File: src/rtl/fp16_dot_accum_pkg.sv
// Shared FP16 format constants, field struct and helpers for the vertex-transform adders.
package fp16_pkg;
  localparam int EXP_W     = 5;
  localparam int MANT_W    = 10;
  localparam int FP16_BIAS = 15;
  localparam logic [15:0] FP16_MAX_POS = 16'h7BFF;
  localparam logic [15:0] FP16_MAX_NEG = 16'hFBFF;

  typedef struct packed {
    logic              sign;
    logic [EXP_W-1:0]  exp;
    logic [MANT_W-1:0] mant;
  } fp16_t;

  typedef enum logic {ST_IDLE = 1'b0, ST_ACC = 1'b1} acc_state_e;

  // Leading-zero count of an 11-bit significand (11 when all zero).
  function automatic logic [EXP_W-1:0] lzc11(input logic [MANT_W:0] v);
    lzc11 = EXP_W'(MANT_W + 1);
    for (int i = 0; i <= MANT_W; i++)
      if (v[i]) lzc11 = EXP_W'(MANT_W - i);
  endfunction
endpackage

File: src/rtl/fp16_dot_accum_fp16add.sv
// Combinational FP16 adder: flush-to-zero, truncating, saturating at the largest finite magnitude.
module fp16add
  import fp16_pkg::*;
(
  input  logic [15:0] a,
  input  logic [15:0] b,
  output logic [15:0] y,
  output logic        ovf
);
  fp16_t             fa, fb, big, sml;
  logic [EXP_W-1:0]  d, lz;
  logic [MANT_W:0]   sig_b, sig_al, diff;
  logic [MANT_W+1:0] total;
  logic [MANT_W-1:0] norm;

  always_comb begin
    fa     = fp16_t'(a);
    fb     = fp16_t'(b);
    big    = ({fa.exp, fa.mant} >= {fb.exp, fb.mant}) ? fa : fb;
    sml    = ({fa.exp, fa.mant} >= {fb.exp, fb.mant}) ? fb : fa;
    d      = big.exp - sml.exp;
    sig_b  = {1'b1, big.mant};
    sig_al = {1'b1, sml.mant} >> d;
    total  = {1'b0, sig_b} + {1'b0, sig_al};
    diff   = sig_b - sig_al;
    lz     = lzc11(diff);
    norm   = MANT_W'(diff << lz);
    y      = 16'h0000;
    ovf    = 1'b0;
    if (big.exp == '0) begin
      y = 16'h0000;
    end else if (sml.exp == '0) begin
      y = big;
    end else if (big.sign == sml.sign) begin
      if (total[MANT_W+1]) begin
        // A carry out of exponent 30 or 31 cannot be represented below 0x7BFF.
        if (big.exp >= EXP_W'(30)) begin
          y   = big.sign ? FP16_MAX_NEG : FP16_MAX_POS;
          ovf = 1'b1;
        end else begin
          y = {big.sign, EXP_W'(big.exp + EXP_W'(1)), total[MANT_W:1]};
        end
      end else begin
        y = {big.sign, big.exp, total[MANT_W-1:0]};
      end
    end else begin
      if (diff == '0 || big.exp <= lz) y = 16'h0000;
      else                             y = {big.sign, EXP_W'(big.exp - lz), norm};
    end
  end
endmodule

File: src/rtl/fp16_dot_accum.sv
// Streaming FP16 group accumulator: sums up to MAX_TERMS products and pulses the result.
module fp16_dot_accum
  import fp16_pkg::*;
#(
  parameter int MAX_TERMS = 4
)(
  input  logic        clk,
  input  logic        rst,
  input  logic [15:0] prod,
  input  logic        in_valid,
  input  logic        in_last,
  output logic [15:0] sum,
  output logic        out_valid,
  output logic        out_ovf
);
  acc_state_e  state;
  logic [3:0]  cnt;
  logic [15:0] acc, add_a, acc_next;
  logic        ovf, add_ovf, close;

  // Opening beat adds to +0 so a denormal first term is flushed like any other.
  assign add_a = (state == ST_ACC) ? acc : 16'h0000;
  assign close = in_last || (({1'b0, cnt} + 5'd1) == 5'(MAX_TERMS));

  fp16add u_add (.a(add_a), .b(prod), .y(acc_next), .ovf(add_ovf));

  always_ff @(posedge clk or negedge rst) begin
    if (!rst) begin
      state     <= ST_IDLE;
      cnt       <= '0;
      acc       <= '0;
      ovf       <= 1'b0;
      sum       <= '0;
      out_valid <= 1'b0;
      out_ovf   <= 1'b0;
    end else begin
      out_valid <= 1'b0;
      if (in_valid) begin
        if (close) begin
          sum       <= acc_next;
          out_ovf   <= ovf | add_ovf;
          out_valid <= 1'b1;
          acc       <= '0;
          cnt       <= '0;
          ovf       <= 1'b0;
          state     <= ST_IDLE;
        end else begin
          acc   <= acc_next;
          cnt   <= cnt + 4'd1;
          ovf   <= ovf | add_ovf;
          state <= ST_ACC;
        end
      end
    end
  end
endmodule

File: config.mk
export PLATFORM = asap7
export DESIGN_NAME = fp16_dot_accum
export DESIGN_NICKNAME = d
export VERILOG_FILES = /design/src/rtl/fp16_dot_accum_pkg.sv /design/src/rtl/fp16_dot_accum_fp16add.sv /design/src/rtl/fp16_dot_accum.sv
export SDC_FILE = /design/constraint.sdc
export NUM_CORES = 1
export LEC_CHECK = 0
export ABC_CLOCK_PERIOD_IN_PS = 1482
export BUFFER_PORTS_ARGS = -buffer_cell BUFx4_ASAP7_75t_R
export CAP_MARGIN = 0
export CORE_MARGIN = 0.5
export CORE_UTILIZATION = 40
export CORNER = TC
export DETAILED_ROUTE_END_ITERATION = 16
export PLACE_DENSITY = 0.64
export RECOVER_POWER = 25
export SLEW_MARGIN = 40
export SYNTH_ARGS = -nofsm -noshare
export SYNTH_HDL_FRONTEND = slang
export SYNTH_SLANG_ARGS = --single-unit
File: constraint.sdc
# times in ps, capacitances in fF
create_clock -name clk -period 1482 [get_ports clk]
set_input_delay 0 -clock clk [delete_from_list [all_inputs] [get_ports clk]]
set_output_delay 0 -clock clk [all_outputs]
set_load 5 [all_outputs]
File: asap7_excerpts/config.mk
# Some lines of asap7/config.mk
# A value set with ?= is a default, which the design's own settings replace.
export DONT_USE_CELLS          = *x1p*_ASAP7* *xp*_ASAP7*
export DONT_USE_CELLS          += SDF* ICG*
export IO_PLACER_H             ?= M4
export IO_PLACER_V             ?= M5
export PLACE_DENSITY ?= 0.60
export MIN_ROUTING_LAYER       ?= M2
export MIN_CLK_ROUTING_LAYER   ?= M4
export MAX_ROUTING_LAYER       ?= M7
File: asap7_excerpts/tech.lef
# Some lines of asap7/lef/asap7_tech_1x_201209.lef
LAYER M1
  TYPE ROUTING ;
  DIRECTION VERTICAL ;
  PITCH 0.036 ;
  WIDTH 0.018 ;
END M1
LAYER M2
  TYPE ROUTING ;
  DIRECTION HORIZONTAL ;
  WIDTH 0.018 ;
  PITCH 0.045 0.036 ;
END M2
LAYER M3
  TYPE ROUTING ;
  DIRECTION VERTICAL ;
  PITCH 0.036 ;
  WIDTH 0.018 ;
END M3
LAYER M4
  TYPE ROUTING ;
  DIRECTION HORIZONTAL ;
  PITCH 0.048 ;
  WIDTH 0.024 ;
END M4
LAYER M5
  TYPE ROUTING ;
  DIRECTION VERTICAL ;
  PITCH 0.048 ;
  WIDTH 0.024 ;
END M5
LAYER M6
  TYPE ROUTING ;
  DIRECTION HORIZONTAL ;
  PITCH 0.064 ;
  WIDTH 0.032 ;
END M6
LAYER M7
  TYPE ROUTING ;
  DIRECTION VERTICAL ;
  PITCH 0.064 ;
  WIDTH 0.032 ;
  TYPE ROUTING ;
  DIRECTION VERTICAL ;
END M7
# Some lines of asap7/lef/asap7sc7p5t_28_R_1x_220121a.lef
SITE asap7sc7p5t
  CLASS CORE ;
  SIZE 0.054 BY 0.270 ;
END asap7sc7p5t
File: asap7_excerpts/setRC.tcl
# Some lines of asap7/setRC.tcl
# Resistance in kohm and capacitance in fF, per um of wire. Final timing uses extracted values instead.
set_layer_rc -layer M2 -resistance 4.62311E-02 -capacitance 1.84542E-01
set_layer_rc -layer M3 -resistance 3.63251E-02 -capacitance 1.53955E-01
set_layer_rc -layer M4 -resistance 2.03083E-02 -capacitance 1.89434E-01
set_layer_rc -layer M5 -resistance 1.93005E-02 -capacitance 1.71593E-01
set_layer_rc -layer M6 -resistance 1.18619E-02 -capacitance 1.76146E-01
set_layer_rc -layer M7 -resistance 1.25311E-02 -capacitance 1.47030E-01
set_wire_rc -signal -resistance 3.23151E-02 -capacitance 1.73323E-01
set_wire_rc -clock -resistance 5.13971E-02 -capacitance 1.44549E-01
File: asap7_excerpts/cells.lib
/* Excerpt of the cell library that the flow read, with its values unchanged. Cells: for some kinds
   of gate, the type with the most total area after synthesis of the first run. It also covers part
   of the worst setup path after synthesis of the first run. Delay tables are given for some arcs of
   that path. Where several tables fit an arc's edges, the slowest sets its delay; tables that set
   no delay on this path are left out. Units and nominal conditions, the same in each file, are
   given once. Everything else is left out. */
/* asap7/lib/NLDM/asap7sc7p5t_AO_RVT_TT_nldm_211120.lib.gz */
library (asap7sc7p5t_AO_RVT_TT_nldm_211120) {
  delay_model : table_lookup;
  capacitive_load_unit (1,ff);
  leakage_power_unit : "1pW";
  time_unit : "1ps";
  voltage_unit : "1V";
  nom_temperature : 25;
  nom_voltage : 0.7;
  operating_conditions (PVT_0P7V_25C) {
    process : 1;
    temperature : 25;
    voltage : 0.7;
  }
  cell (AO21x1_ASAP7_75t_R) {
    area : 0.08748;
    leakage_power () {
      value : 121.333;
    }
    pin (Y) {
      direction : output;
      function : "(A1 * A2) + (B)";
    }
    pin (A1) {
      direction : input;
      capacitance : 0.556025;
      rise_capacitance : 0.556025;
      fall_capacitance : 0.547479;
    }
    pin (A2) {
      direction : input;
      capacitance : 0.57002;
      rise_capacitance : 0.57002;
      fall_capacitance : 0.56961;
    }
    pin (B) {
      direction : input;
      capacitance : 0.570737;
      rise_capacitance : 0.56451;
      fall_capacitance : 0.570737;
    }
  }
}
/* asap7/lib/NLDM/asap7sc7p5t_OA_RVT_TT_nldm_211120.lib.gz */
library (asap7sc7p5t_OA_RVT_TT_nldm_211120) {
  lu_table_template (delay_template_7x7_x1) {
    variable_1 : input_net_transition;
    variable_2 : total_output_net_capacitance;
  }
  cell (OA21x2_ASAP7_75t_R) {
    area : 0.10206;
    leakage_power () {
      value : 177.822;
    }
    pin (Y) {
      direction : output;
      function : "(A1 * B) + (A2 * B)";
      timing () {
        related_pin : "B";
        timing_sense : positive_unate;
        timing_type : combinational;
        when : "(A1 * !A2)";
        cell_fall (delay_template_7x7_x1) {
          index_1 ("5, 10, 20, 40, 80, 160, 320");
          index_2 ("1.44, 2.88, 5.76, 11.52, 23.04, 46.08, 92.16");
          values ( \
            "16.9089, 19.8966, 25.0504, 34.6623, 53.4749, 90.9577, 165.795", \
            "18.7101, 21.695, 26.8477, 36.534, 55.3382, 92.8392, 167.642", \
            "22.3075, 25.2924, 30.4652, 40.0904, 58.9273, 96.4172, 171.268", \
            "28.3945, 31.4929, 36.7573, 46.3906, 65.257, 102.726, 177.593", \
            "36.7889, 40.1235, 45.6043, 55.4034, 74.2957, 111.751, 186.578", \
            "48.1863, 51.918, 57.7729, 67.7989, 86.6876, 124.128, 198.964", \
            "63.6884, 67.9923, 74.4557, 84.8882, 103.901, 141.344, 216.153" \
          );
        }
      }
    }
    pin (A1) {
      direction : input;
      capacitance : 0.554684;
      rise_capacitance : 0.547145;
      fall_capacitance : 0.554684;
    }
    pin (A2) {
      direction : input;
      capacitance : 0.584891;
      rise_capacitance : 0.583924;
      fall_capacitance : 0.584891;
    }
    pin (B) {
      direction : input;
      capacitance : 0.572654;
      rise_capacitance : 0.572654;
      fall_capacitance : 0.565111;
    }
  }
}
/* asap7/lib/NLDM/asap7sc7p5t_SEQ_RVT_TT_nldm_220123.lib */
library (asap7sc7p5t_SEQ_RVT_TT_nldm_220123) {
  cell (DFFASRHQNx1_ASAP7_75t_R) {
    area : 0.37908;
    leakage_power () {
      value : 288.555;
    }
    pin (QN) {
      direction : output;
      function : "IQN";
    }
    pin (CLK) {
      direction : input;
      capacitance : 0.462899;
      rise_capacitance : 0.462899;
      fall_capacitance : 0.461096;
    }
    pin (D) {
      direction : input;
      capacitance : 0.561679;
      rise_capacitance : 0.561679;
      fall_capacitance : 0.558755;
    }
    pin (RESETN) {
      direction : input;
      capacitance : 0.73979;
      rise_capacitance : 0.73979;
      fall_capacitance : 0.737324;
    }
    pin (SETN) {
      direction : input;
      capacitance : 1.07945;
      rise_capacitance : 1.07724;
      fall_capacitance : 1.07945;
    }
    ff (IQN,IQNN) {
      clear : "!SETN";
      clocked_on : "CLK";
      next_state : "!D";
      preset : "!RESETN";
    }
  }
}
/* asap7/lib/NLDM/asap7sc7p5t_SIMPLE_RVT_TT_nldm_211120.lib.gz */
library (asap7sc7p5t_SIMPLE_RVT_TT_nldm_211120) {
  lu_table_template (delay_template_7x7_x1) {
    variable_1 : input_net_transition;
    variable_2 : total_output_net_capacitance;
  }
  cell (FAx1_ASAP7_75t_R) {
    area : 0.20412;
    pin (CON) {
      direction : output;
      function : "(!A * !B) + (!A * !CI) + (!B * !CI)";
      timing () {
        related_pin : "CI";
        timing_sense : negative_unate;
        timing_type : combinational;
        when : "(!A * B)";
        cell_rise (delay_template_7x7_x1) {
          index_1 ("5, 10, 20, 40, 80, 160, 320");
          index_2 ("0.72, 1.44, 2.88, 5.76, 11.52, 23.04, 46.08");
          values ( \
            "18.5292, 24.3588, 35.7799, 58.4032, 103.493, 193.529, 373.62", \
            "20.0723, 25.8776, 37.3081, 60.1437, 105.255, 195.299, 375.353", \
            "23.0903, 28.9828, 40.3977, 63.193, 108.287, 198.24, 378.392", \
            "29.4827, 35.5839, 47.0042, 69.6555, 114.823, 204.723, 384.704", \
            "38.4409, 46.6601, 60.2238, 83.0802, 127.573, 217.715, 398.184", \
            "50.8361, 61.5532, 79.7082, 108.747, 155.583, 244.996, 424.536", \
            "67.4513, 81.5754, 105.874, 144.815, 205.82, 300.854, 479.231" \
          );
        }
      }
    }
    pin (SN) {
      direction : output;
      function : "(A * B * !CI) + (A * !B * CI) + (!A * B * CI) + (!A * !B * !CI)";
    }
    pin (A) {
      direction : input;
      capacitance : 1.82696;
      rise_capacitance : 1.82329;
      fall_capacitance : 1.82696;
    }
    pin (B) {
      direction : input;
      capacitance : 1.99671;
      rise_capacitance : 1.99586;
      fall_capacitance : 1.99671;
    }
    pin (CI) {
      direction : input;
      capacitance : 1.49446;
      rise_capacitance : 1.4923;
      fall_capacitance : 1.49446;
    }
  }
  cell (XOR2x2_ASAP7_75t_R) {
    area : 0.16038;
    pin (Y) {
      direction : output;
      function : "(A * !B) + (!A * B)";
      timing () {
        related_pin : "B";
        timing_sense : negative_unate;
        timing_type : combinational;
        when : "A";
        cell_rise (delay_template_7x7_x1) {
          index_1 ("5, 10, 20, 40, 80, 160, 320");
          index_2 ("1.44, 2.88, 5.76, 11.52, 23.04, 46.08, 92.16");
          values ( \
            "32.5345, 36.3248, 42.84, 54.7157, 77.7193, 123.356, 214.509", \
            "34.2749, 38.0655, 44.5554, 56.4433, 79.4343, 125.095, 216.234", \
            "37.7394, 41.5295, 48.0387, 59.902, 82.9035, 128.555, 219.702", \
            "43.6157, 47.4716, 53.9766, 65.8144, 88.7999, 134.452, 225.6", \
            "52.0016, 55.7896, 62.2897, 74.1808, 97.1982, 142.854, 233.986", \
            "63.9462, 67.7605, 74.2719, 86.1931, 109.219, 154.952, 246.014", \
            "81.2097, 85.0174, 91.5746, 103.507, 126.559, 172.199, 263.328" \
          );
        }
      }
    }
    pin (A) {
      direction : input;
      capacitance : 0.920837;
      rise_capacitance : 0.839147;
      fall_capacitance : 0.920837;
    }
    pin (B) {
      direction : input;
      capacitance : 0.972031;
      rise_capacitance : 0.972031;
      fall_capacitance : 0.964337;
    }
  }
}
## After elaboration in Yosys (flattened, before gate mapping)

Cells that the tools add are included.

- Output and inout port bits: 18
- Bits in registers: 40
- Logic and storage cells: 60
- Input bits: 20

- Multiplexer cells: 32
- Reduce and logical (&&, ||, !) cells: 6
- Equal/unequal tests: 2
- Shift operators: 2
- $lt $le $gt $ge: 3
- Bitwise gates (word level): 1
- Add/subtract/negate cells: 7

Operators by type and width:

| cell | count |
|---|---|
| $mux 16 | 11 |
| $mux 4 | 9 |
| $ge 15x15->1 | 1 |
| $add 11x11->12 | 1 |
| $logic_not 11->1 | 1 |
| $shl 11x4->10 | 1 |
| $shr 11x5->11 | 1 |
| $sub 11x11->11 | 1 |
| $logic_not 5->1 | 2 |
| $mux 1 | 10 |
| $add 4x1->5 const B | 1 |
| $add 5x1->5 const B | 1 |
| $eq 5x3->1 const B | 1 |
| $ge 5x5->1 const B | 1 |
| $le 5x4->1 | 1 |
| $sub 5x4->5 | 1 |
| $sub 5x5->5 | 1 |
| $add 4x1->4 const B | 1 |
| $mux 2 | 2 |
| $logic_or 1x1->1 | 2 |
| $reduce_and 2->1 | 1 |
| $eq 1x1->1 | 1 |
| $or 1x1->1 | 1 |

## Logic depth before layout (Yosys ltp)

Gate-level depths: netlist of the first run.

- Word-level depth: 24
- Gate-level depth with buffers: 35
- Gate-level depth less buffers: 30

## Cells and area by module

Synthesis of the first run repeated with hierarchy kept, for this count alone.

- Cell total of the unflattened synthesis: 834
- Area, all modules: 98.838 um^2

Modules (own cells, without submodules):

| module | seq. area each (um^2) | area each (um^2) | cells each | times used |
|---|---|---|---|---|
| fp16add | 0.000 | 71.078 | 655 | 1 |
| fp16_dot_accum | 15.163 | 27.760 | 179 | 1 |

## Worst setup path before layout of the first run

OpenSTA, ideal clock, no wires.

- Kind: reg-to-reg
- From: register state
- To: register sum[12]
- Setup time: 8.7 ps
- Slack: 484.7 ps
- Data required time: 1473.3 ps
- Path buffers: 4
- Cell stages (with the launch flop): 34
- Period minus slack after synthesis: 997.3 ps
- Arrival: 988.6 ps
- Cells stage by stage: DFFASRHQNx1 > BUFx6f > BUFx12f > OR2x6 > XOR2x2 > AND4x1 > AOI221x1 > BUFx3 > OA21x2 > BUFx3 > NAND2x1 > AND4x1 > OA31x2 > AOI21x1 > OR3x1 > FAx1 > MAJx2 > MAJx2 > MAJx2 > OAI21x1 > FAx1 > INVx1 > FAx1 > FAx1 > FAx1 > AO21x1 > AND3x1 > XNOR2x2 > AOI21x1 > INVx1 > OAI21x1 > AOI21x1 > OA211x2 > AO21x1

- Longest elaborated chain between the ends: 23
- Elaborated cells on any way between the ends: 34
- Classes of those cells: add/sub: 5; order compare: 3; eq/ne: 1; shift: 1; mux: 20; reduce/logical: 4

Ends and longest elaborated chain:

| what | line | text |
|---|---|---|
| from (decl) | fp16_dot_accum.sv:16 | `acc_state_e state;` |
| from (signal assigned) | fp16_dot_accum.sv:29 | `state <= ST_IDLE;` |
| from (signal assigned) | fp16_dot_accum.sv:46 | `state <= ST_IDLE;` |
| from (signal assigned) | fp16_dot_accum.sv:51 | `state <= ST_ACC;` |
| $mux 16 * | fp16_dot_accum.sv:22 | `assign add_a = (state == ST_ACC) ? acc : 16'h0000;` |
| $ge 15x15->1 | fp16_dot_accum_fp16add.sv:19, fp16_dot_accum_fp16add.sv:20 |  |
| $mux 16, on equally long branches | fp16_dot_accum_fp16add.sv:19, fp16_dot_accum_fp16add.sv:20 |  |
| $sub 5x5->5 | fp16_dot_accum_fp16add.sv:21 | `d = big.exp - sml.exp;` |
| $shr 11x5->11 | fp16_dot_accum_fp16add.sv:23 | `sig_al = {1'b1, sml.mant} >> d;` |
| $sub 11x11->11 | fp16_dot_accum_fp16add.sv:25 | `diff = sig_b - sig_al;` |
| $mux 1 | fp16_dot_accum_pkg.sv:21 | `if (v[i]) lzc11 = EXP_W'(MANT_W - i);` |
| $mux 2 (2 in a row) | fp16_dot_accum_pkg.sv:21 |  |
| $mux 4 (8 in a row) | fp16_dot_accum_pkg.sv:21 |  |
| $le 5x4->1 | fp16_dot_accum_fp16add.sv:47 | `if (diff == '0 \|\| big.exp <= lz) y = 16'h0000;` |
| $logic_or 1x1->1 | fp16_dot_accum_fp16add.sv:47 |  |
| $mux 16 | fp16_dot_accum_fp16add.sv:47 |  |
| $mux 16 | fp16_dot_accum_fp16add.sv:34 | `end else if (big.sign == sml.sign) begin` |
| $mux 16 | fp16_dot_accum_fp16add.sv:32 | `end else if (sml.exp == '0) begin` |
| $mux 16 * | fp16_dot_accum_fp16add.sv:30 | `if (big.exp == '0) begin` |
| to (signal assigned) | fp16_dot_accum.sv:40 | `sum <= acc_next;` |
| to (decl) | fp16_dot_accum.sv:12 | `output logic [15:0] sum,` |

Every way passes the cells marked *; elsewhere a longest branch is shown, timed or not.
A chain may end at the register's enable or synchronous reset.

## Final worst setup path of the first run

Ends and elaborated chain as after synthesis.

## The excerpt's cells in the synthesized netlist of the first run

Cells by type:

| cell type | count | area (um^2) |
|---|---|---|
| DFFASRHQNx1 | 40 | 15.163 |
| AO21x1 | 98 | 8.573 |
| OA21x2 | 56 | 5.715 |
| FAx1 | 9 | 1.837 |
| XOR2x2 | 10 | 1.604 |
| other types (47) | 632 | 65.202 |
| all cells | 845 | 98.094 |

## Cell delays on the worst setup path before layout of the first run

OpenSTA, ideal clock, no wires.

- Kind: reg-to-reg
- Clock arrival at the launching flip-flop: 0.0 ps

Arcs:

| cell type | timing arc | edge in and out | input slew (ps) | fanout | load capacitance (fF) | arc delay (ps) |
|---|---|---|---|---|---|---|
| DFFASRHQNx1 | CLK to QN | rise to fall | 0.0 | 1 | 1.20 | 54.5 |
| BUFx6f | A to Y | fall to fall | 25.6 | 7 | 8.36 | 26.9 |
| BUFx12f | A to Y | fall to fall | 14.5 | 10 | 7.36 | 20.4 |
| OR2x6 | A to Y | fall to fall | 9.6 | 3 | 2.42 | 26.1 |
| XOR2x2 | B to Y | fall to rise | 11.4 | 8 | 6.33 | 46.2 |
| AND4x1 | D to Y | rise to rise | 33.3 | 2 | 1.86 | 40.0 |
| AOI221x1 | B1 to Y | rise to fall | 25.0 | 9 | 5.59 | 47.6 |
| BUFx3 | A to Y | fall to fall | 81.6 | 10 | 4.05 | 41.2 |
| OA21x2 | B to Y | fall to fall | 16.5 | 4 | 2.54 | 23.3 |
| BUFx3 | A to Y | fall to fall | 15.4 | 10 | 6.89 | 27.6 |
| NAND2x1 | A to Y | fall to rise | 20.0 | 1 | 0.57 | 15.1 |
| AND4x1 | D to Y | rise to rise | 14.5 | 1 | 0.87 | 32.1 |
| [10 not listed] | n/a | n/a | n/a | n/a | n/a | n/a |
| FAx1 | CI to CON | fall to rise | 18.4 | 1 | 1.49 | 28.9 |
| FAx1 | CI to CON | rise to fall | 47.1 | 1 | 1.49 | 31.6 |
| FAx1 | CI to CON | fall to rise | 38.5 | 4 | 2.70 | 45.1 |
| AO21x1 | B to Y | rise to rise | 68.5 | 4 | 2.92 | 35.9 |
| AND3x1 | C to Y | rise to rise | 29.9 | 4 | 3.12 | 38.7 |
| XNOR2x2 | B to Y | rise to fall | 33.1 | 1 | 0.96 | 39.6 |
| AOI21x1 | A2 to Y | fall to rise | 10.9 | 2 | 1.17 | 13.7 |
| INVx1 | A to Y | rise to fall | 21.2 | 3 | 2.13 | 16.1 |
| OAI21x1 | A1 to Y | fall to rise | 18.8 | 1 | 0.96 | 15.6 |
| AOI21x1 | A2 to Y | rise to fall | 18.4 | 2 | 0.78 | 10.8 |
| OA211x2 | B to Y | fall to fall | 20.8 | 1 | 0.57 | 38.0 |
| AO21x1 | B to Y | fall to fall | 12.6 | 1 | 0.56 | 22.0 |

- Arrival: 988.6 ps
- Data required time: 1473.3 ps
- Slack: 484.7 ps

==> qor.csv, run 1 <==
metric,value,unit
Total Routing Usage GR,0.1072,
htree depth,2,
worst r2r src,state,
Initial DRC Count,275,
gpl congestion,0.6151,
Die ar.,277.6,um^2
Yosys top cell area share,0.1546,
#FFs+latches synth,40,
total chip power,0.3367,mW
Starting Density,0.4084,
share of cells above drive strength 1,0.3408,
critical path class,flip-flop to flip-flop,
Worst Hold Class,primary input to flip-flop,
CTS clock-pin slew for the worst setup and hold paths,26,ps
Final Hold Viols,0,
Worst R2R End,sum[12],
r2r setup slk,226,ps
max-slew violations,0,
skew final,4.542,ps
leakage power,76.38,nW
routed wl M4,247,um
multi-input logic area,74.98,um^2
largest net degree at the start of global routing,41,
clock buffer depth,2,
worst path required time,1534,ps
Area Growth Syn to Fin,6.585,%
yosys warns,1,
Pwr Density,3220,nW/um^2
Worst path most repeated cell,FAx1,
worst hold stages,5,
post-synthesis cell area,98.09,um^2
Sequential Area,15.16,um^2
Setup crit end,sum[12],
DRC Markers,0,
die height,16.66,um
DR vias/cell,8.499,
row count,57,
first-pass GRT wire length,3891,um
cell depth of the worst flop-to-flop path,31,
Setup crit start,state,
Mapped Cells,845,
Sink Count,40,
Fmax,796.4,MHz
Fill cells,1274,
IR Drop Worst-Case VDD,0.8666,mV
via count of the routed design,8550,
TritonCTS clock tree,built,
outcome,completed,
minimum clock period,1256,ps
fin crit share,0.8473,
"Distinct cells, synth",52,
register area share after synthesis,0.1546,
Worst Max-Slew Pin Slew,162.1,ps
Post-DRT Antenna Nets,0,
max-cap viol count,0,
cell taking the most area after synthesis,DFFASRHQNx1,
core area,240.2,um^2
startpoint type of the worst setup path,flip-flop,
Slew HR,0.4934,
clock root buffer,BUFx4,
chip width,16.66,um
slowest CP cell,DFFASRHQNx1,
WP data arrival,1308,ps
final wirelength,2539,um
M3 WL,1263,um
worst skew pair latency,58,ps
Area contributors post-synth,"DFFASRHQNx1 15%, AO21x1 8.7%, OA21x2 5.8%, AND2x2 4.1%, OA211x2 4.0%",
Post-CTS Hold Fix Bufs,8,
Setup crit end kind,flip-flop,
# setup viols final,0,
number of global-route vias before repair,7290,
CP max stage delay,113,ps
TritonRoute pass-1 iters,4,
"Gates resized, CTS repair",0,
RSZ-0062 raised after global routing,false,
M2 WL,1010,um
Post-CTS Setup Bufs,0,
DR WL/cell,2.524,um
post-DP HPWL,2002,um
Crit Path Max Fanout,31,
input/output buffers,37,
Mean Syn Cell Area,0.1161,um^2
ys flop type,DFFASRHQNx1,
io pins,38,
Inserted Clock Buffers,5,
Antenna Cells,0,
post-layout net count,920,
GRT Residual Overflow,0,
asr flop ratio synth,1.000,
setup_tns,0,ps
## per-layer routing
metal | global-route usage | part of all wire
M7 | 0 | 0
M4 | 0.01417 | 0.097
M2 | 0.2788 | 0.40
M5 | 0.007400 | 0.0071
M3 | 0.2170 | 0.50
M6 | 0 | 0
## critical path, delay by kind of cell, from the launching register on
kind | cells | cell delay [ps]
AOI/OAI and AO/OA | 13 | 451
xor gates and xnor gates | 1 | 41
adders and majority gates | 8 | 252
buffers and inverters | 5 | 215
DFF | 1 | 113
and+or+nand+nor | 4 | 158
## logic make-up after synthesis
kind of cell,Yosys count,synth area share
AO/OA/AOI/OAI,330,0.3967
buffers and inverters,133,0.08056
flip-flops,40,0.1546
adder cells (fa/ha/maj),28,0.04414
XOR/XNOR,27,0.04429
other,1,0.0004459
AND/OR/NAND/NOR,286,0.2793
## synthesized netlist by cell type (12+ instances only)
master,n
NAND3x1,12
OAI21x1,18
OAI22x1,15
AND3x1,40
OA211x2,34
XNOR2x2,16
INVx1,80
MAJx2,19
OR2x2,28
AO21x1,98
AO32x1,14
AO221x1,16
OA21x2,56
DFFASRHQNx1,40
AOI21x1,28
OR3x1,42
AND2x2,46
BUFx2,40
NOR2x1,35
NAND2x1,45
## worst min path at each step
stage / slack [ps] / start / end
floorplan: -21 / rst / acc[0]
global placement: 23 / rst / cnt[1]
detailed placement: 22 / rst / cnt[1]
CTS: 7 / in_last / cnt[2]
global route: 7 / in_last / cnt[2]
finish: 7 / in_last / cnt[2]
## where the power goes
part	switching (mW)	total (mW)	internal, mW
Clock	0.0110	0.0203	0.00935
Combinational	0.149	0.266	0.117
Sequential	0.00992	0.0505	0.0406
## area by class of cell
class,count,share of cell area
tie cells,40,0.01673
clock buffers,7,0.007251
inverters,81,0.03430
multi-input cells,671,0.7172
well taps,114,0.03179
repair buffers,52,0.04686
clock inverters,1,0.0008367
flip-flops and latches,40,0.1450
## flip-flops by register name (all words and copies together), names as in the netlist
name	cells
out_valid	1
state	1
cnt	4
ovf	1
acc	16
out_ovf	1
sum	16
## through the flow
stage | std cells | util | area (um^2) | hold WS [ps] | worst slack (ps)
global placement | 985 | 0.4279 | 102.8 | 22.99 | 273.3
CTS | 1001 | 0.4338 | 104.2 | 7.102 | 248.4
finish | 1006 | 0.4353 | 104.6 | 7.473 | 226.3
detailed placement | 985 | 0.4279 | 102.8 | 22.03 | 255.2
global route | 1006 | 0.4353 | 104.6 | 6.899 | 187.8
floorplan | 884 | - | 99.80 | -21.16 | 484.7
## placed cells by master, fill, tap and decap left out, types with 5 or more instances in the layout
cell,n
BUFx2,14
XOR2x2,10
OA21x2,56
NAND3x1,12
NOR3x1,8
MAJx2,19
AOI21x1,28
OR5x1,5
BUFx4,42
AO22x1,10
AOI211x1,10
OA211x2,34
AND4x1,9
NOR2x1,35
OAI21x1,18
OR2x2,28
OR4x1,6
AO21x1,98
AO32x1,14
OAI22x1,15
AND2x2,46
OR3x1,42
INVx1,80
NAND2x1,45
FAx1,9
AO221x1,16
AO211x2,6
AND3x1,40
XNOR2x2,16
AO31x2,6
DFFASRHQNx1,40
TIEHIx1,40
Power figures use the tool's default switching activity.
==> run 2: changes to the inputs <==
--- a/config.mk
+++ b/config.mk
@@ -5,7 +5,7 @@
 export SDC_FILE = /design/constraint.sdc
 export NUM_CORES = 1
 export LEC_CHECK = 0
-export ABC_CLOCK_PERIOD_IN_PS = 1482
+export ABC_CLOCK_PERIOD_IN_PS = 1170
 export BUFFER_PORTS_ARGS = -buffer_cell BUFx4_ASAP7_75t_R
 export CAP_MARGIN = 0
 export CORE_MARGIN = 0.5
==> constraint.sdc (replaced) <==
# times in ps, capacitances in fF
create_clock -name clk -period 1170 [get_ports clk]
set_input_delay 0 -clock clk [delete_from_list [all_inputs] [get_ports clk]]
set_output_delay 0 -clock clk [all_outputs]
set_load 5 [all_outputs]
==> run 2 against run 1 <==
Critical endpoint unchanged. Sequential share of layout area decreased by 0.072 points. Combinational power increased by 27%. Critical path depth increased by 2. Flip-flop and latch count unchanged. Clock skew increased by 0.11 ps. First-iteration DRC count decreased by 23%.
==> qor.csv, run 2 (synthesis results as in run 1) <==
metric,value,unit
outcome,completed,
Sink Count,40,
Final Hold Viols,0,
Slew HR,0.4633,
clock root buffer,BUFx4,
Worst Hold Class,primary input to flip-flop,
DR vias/cell,8.380,
Int Pwr,0.2101,mW
chip width,16.66,um
post-layout net count,925,
post-DP HPWL,1985,um
Worst path most repeated cell,FAx1,
Die ar.,277.6,um^2
Pwr Density,4060,nW/um^2
Switch Pwr,0.2164,mW
clock network power share,0.057,
sequential group share of total power,0.149,
CP max stage delay,62,ps
max-slew violations,0,
Area Growth Syn to Fin,7.120,%
DR WL/cell,2.468,um
WP data arrival,1184,ps
startpoint type of the worst setup path,flip-flop,
via count of the routed design,8472,
Inserted Clock Buffers,5,
final setup margin,39.14,ps
row count,57,
setup_tns,0,ps
first-pass GRT wire length,3799,um
worst path required time,1223,ps
# setup viols final,0,
Fill cells,1297,
Initial DRC Count,211,
fin crit share,0.9665,
largest net degree at the start of global routing,44,
TritonCTS clock tree,built,
io pins,38,
placed inst area,103.5,um^2
top flop regs,"acc x16, sum x16, cnt x4",
max-cap viol count,0,
clock buffer depth,2,
leakage power,77.66,nW
WP buf/inv,5,
Sw Share,0.5073,
number of global-route vias before repair,7099,
"most common cell after layout, fill and taps aside",AO21x1,
share of cells above drive strength 1,0.3456,
RSZ-0062 raised after global routing,false,
Fmax,884.3,MHz
Crit Path Max Fanout,43,
IR Drop Worst-Case VDD,1.001,mV
htree depth,2,
skew final,4.648,ps
final wirelength,2495,um
combinational share of power,0.794,
input/output buffers,37,
worst skew pair latency,58,ps
DRC Markers,0,
"Largest delay share family, worst path",simple AND/OR/NAND/NOR gates,
minimum clock period,1131,ps
core area,240.2,um^2
die height,16.66,um
CTS clock-pin slew for the worst setup and hold paths,28,ps
GRT Residual Overflow,0,
slowest CP cell,DFFASRHQNx1,
Post-DRT Antenna Nets,0,
Antenna Cells,0,
Starting Density,0.4084,
fin area,105.1,um^2
worst slack at placement,52.96,ps
gpl congestion,0.6095,
Worst Max-Slew Pin Slew,171.8,ps
TritonRoute pass-1 iters,4,
critical path class,flip-flop to flip-flop,
Setup crit end kind,flip-flop,
Total Routing Usage GR,0.1053,
most frequent cells in the layout,"98 x AO21x1, 80 x INVx1, 56 x OA21x2, 46 x AND2x2, 45 x NAND2x1",
run 2: cell count changes in the layout (fill, tap and decap cells not counted), sizes merged:
cell	delta
INV	+2
BUF	+3
run 2: through the flow:
| step | util | instances | hold slack, ps | power [mW] |
|---|---|---|---|---|
| floorplan | - | 884 | -21.16 | 0.3512 |
| global placement | 0.4310 | 993 | 23.29 | 0.3989 |
| detailed placement | 0.4310 | 993 | 23.36 | 0.3983 |
| CTS | 0.4367 | 1009 | 5.707 | 0.4241 |
| global route | 0.4375 | 1011 | 4.581 | 0.4415 |
| finish | 0.4375 | 1011 | 5.564 | 0.4266 |
run 2: worst min-delay path: cells and delay by family:
| family | cells | cell delay (ps) |
|---|---|---|
| buffers and inverters | 3 | 53 |
| AO/OA/AOI/OAI | 2 | 29 |
run 2: cell type report:
| cell class | instances | area, um^2 | area share |
|---|---|---|---|
| well taps | 114 | 3.324 | 0.03164 |
| clock inverters | 3 | 0.2770 | 0.002636 |
| repair buffers | 57 | 5.468 | 0.05203 |
| multi-input cells | 671 | 75.00 | 0.7138 |
| flip-flops and latches | 40 | 15.16 | 0.1443 |
| tie cells | 40 | 1.750 | 0.01665 |
| clock buffers | 5 | 0.5103 | 0.004856 |
| inverters | 81 | 3.587 | 0.03413 |
run 2: repair_timing:
| action | in CTS | in global routing |
|---|---|---|
| gates resized for setup | 0 | 1 |
| setup buffers | 0 | 2 |
| hold endpoints to repair | 54 | 0 |
| endpoints found under the setup margin | 0 | 2 |
| hold buffers | 8 | 0 |
run 2: power groups by stage:
stage | combinational, mW | sequential, mW | clock [mW]
after floorplan | 0.289 | 0.0620 | 0
after global placement | 0.334 | 0.0645 | 0
after detailed placement | 0.334 | 0.0646 | 0
after CTS | 0.336 | 0.0634 | 0.0246
after global routing | 0.351 | 0.0642 | 0.0258
final | 0.339 | 0.0636 | 0.0244
run 2: metal layers:
layer | wire, um | global-route usage
M2 | 1010 | 0.2730
M3 | 1247 | 0.2159
M4 | 222 | 0.01164
M5 | 14 | 0.006820
M6 | 0 | 0
M7 | 0 | 0
run 2: final timing paths:
| kind | startpoint | endpoint | slack, ps | cells after the start |
|---|---|---|---|---|
| setup / recovery | state | sum[12] | 39 | 33 |
| hold / removal | in_last | cnt[2] | 6 | 5 |
| setup reg to reg | state | sum[12] | 39 | 33 |
| hold reg to reg | sum[13] | sum[13] | 58 | 1 |
| max in group asynchronous | rst | acc[0] | 1127 | 3 |
| min in group asynchronous | rst | cnt[3] | 7 | 3 |
==> run 3: changes to the inputs <==
--- a/config.mk
+++ b/config.mk
@@ -12,7 +12,6 @@
 export CORE_UTILIZATION = 40
 export CORNER = TC
 export DETAILED_ROUTE_END_ITERATION = 16
-export PLACE_DENSITY = 0.64
 export RECOVER_POWER = 25
 export SLEW_MARGIN = 40
 export SYNTH_ARGS = -nofsm -noshare
==> run 3 against run 2 <==
Routed wire length rose by 0.64%. Global-route usage grew 0.20 points. Highest routed layer unchanged. Clock-buffer cell count did not move. Total power hardly changed. Non-clock buffer count grew 1. Register-to-register slack better by 9 ps.
==> qor.csv, run 3 (synthesis results as in run 1) <==
metric,value,unit
outcome,completed,
core area,240.2,um^2
die height,16.66,um
largest net degree at the start of global routing,41,
worst skew pair latency,58,ps
M4 Resource Use GR,0.01487,
gpl congestion,0.5906,
clock root buffer,BUFx4,
final wirelength,2511,um
CTS clock-pin slew for the worst setup and hold paths,26,ps
max-cap viol count,0,
Pwr Density,4049,nW/um^2
TritonRoute pass-1 iters,6,
Total Routing Usage GR,0.1072,
skew final,3.825,ps
M3 Use GR,0.2092,
number of global-route vias before repair,7142,
leakage power,77.87,nW
Sink Count,40,
grt M2 use,0.2860,
row count,57,
chip width,16.66,um
Fmax,891.8,MHz
GRT Residual Overflow,0,
Die ar.,277.6,um^2
IR Drop Worst-Case VDD,1.204,mV
Post-CTS Setup Bufs,0,
# setup viols final,0,
Final Util,0.4387,
Setup crit end kind,flip-flop,
Worst Hold Class,primary input to async pin,
post-DP HPWL,2008,um
DR vias/cell,8.344,
htree depth,2,
Initial DRC Count,181,
via count of the routed design,8444,
Sw Share,0.5073,
cell depth of the worst flop-to-flop path,32,
TritonCTS clock tree,built,
Crit Path Max Fanout,20,
CP max stage delay,70,ps
WP data arrival,1175,ps
combinational share of power,0.794,
startpoint type of the worst setup path,flip-flop,
Int Pwr,0.2101,mW
gr busiest metal,M2,
"most common cell after layout, fill and taps aside",AO21x1,
Starting Density,0.4084,
io pins,38,
slowest CP cell,DFFASRHQNx1,
most frequent cells in the layout,"97 x AO21x1, 80 x INVx1, 56 x OA21x2, 46 x AND2x2, 45 x NAND2x1",
DRC Markers,0,
Post-DRT Antenna Nets,0,
top flop regs,"acc x16, sum x16, cnt x4",
max-slew violations,0,
input/output buffers,37,
sequential group share of total power,0.149,
critical path class,flip-flop to flip-flop,
share of cells above drive strength 1,0.3463,
minimum clock period,1121,ps
worst path required time,1224,ps
Worst Max-Slew Pin Slew,147.0,ps
Worst path most repeated cell,FAx1,
RSZ-0062 raised after global routing,false,
fin crit share,0.9585,
Switch Pwr,0.2164,mW
Antenna Cells,0,
clock buffer depth,2,
clock network power share,0.057,
Final Hold Viols,0,
Inserted Clock Buffers,5,
setup_tns,0,ps
first-pass GRT wire length,3860,um
post-layout net count,926,
Slew HR,0.5408,
DR WL/cell,2.481,um
Area Growth Syn to Fin,7.402,%
-- run 3: final cells by class --
cell class | count | area [um^2]
fill | 1322 | 134.8
multi-input combinational | 671 | 75.00
sequential | 40 | 15.16
timing repair buffer | 58 | 5.745
inverter | 81 | 3.587
tap | 114 | 3.324
tie | 40 | 1.750
clock buffer | 5 | 0.5103
clock inverter | 3 | 0.2770
-- run 3: power groups by stage --
stage	logic, mW	clock network, mW	registers, mW
floorplan	0.289	0	0.0620
global placement	0.336	0	0.0645
detailed placement	0.334	0	0.0646
CTS	0.337	0.0245	0.0635
global route	0.352	0.0258	0.0644
finish	0.339	0.0241	0.0637
-- run 3: final timing paths --
path | start | to | slack [ps]
max | state | sum[12] | 49
min | rst | acc[6] | 2
max reg2reg | state | sum[12] | 49
min reg2reg | sum[13] | sum[13] | 57
max in group asynchronous | rst | acc[2] | 1042
min in group clk | in_last | cnt[2] | 7
-- run 3: metal layers --
layer,wire [um],up-vias
M7,0,-
M1,-,3127
M3,1219,545
M5,30,0
M2,1040,4731
M4,222,41
M6,0,0
-- run 3: critical path: cells and delay by family (launching register included) --
family                   cells  cell delay, ps
adder cells (fa/ha/maj)      8             250
AO/OA/AOI/OAI               11             310
buffers and inverters        4             112
flip-flops                   1              70
XOR/XNOR                     1              41
AND/OR/NAND/NOR              8             317
-- run 3: what timing repair did --
action,in CTS,in global routing
endpoints found under the hold margin,55,7
hold buffers,8,2
endpoints found under the setup margin,0,2
gates resized for setup,0,1
-- run 3: per-stage QoR --
stage	worst slack [ps]	power [mW]	cells	instance area, um^2	hold slack, ps
5_1_grt	13.48	0.4425	1012	105.4	1.614
4_1_cts	44.41	0.4246	1008	104.9	6.633
6_report	48.61	0.4266	1012	105.4	1.907
2_1_floorplan	172.7	0.3512	884	99.80	-21.16
3_3_place_gp	63.20	0.4004	992	103.5	21.10
3_5_place_dp	48.01	0.3989	992	103.5	21.59
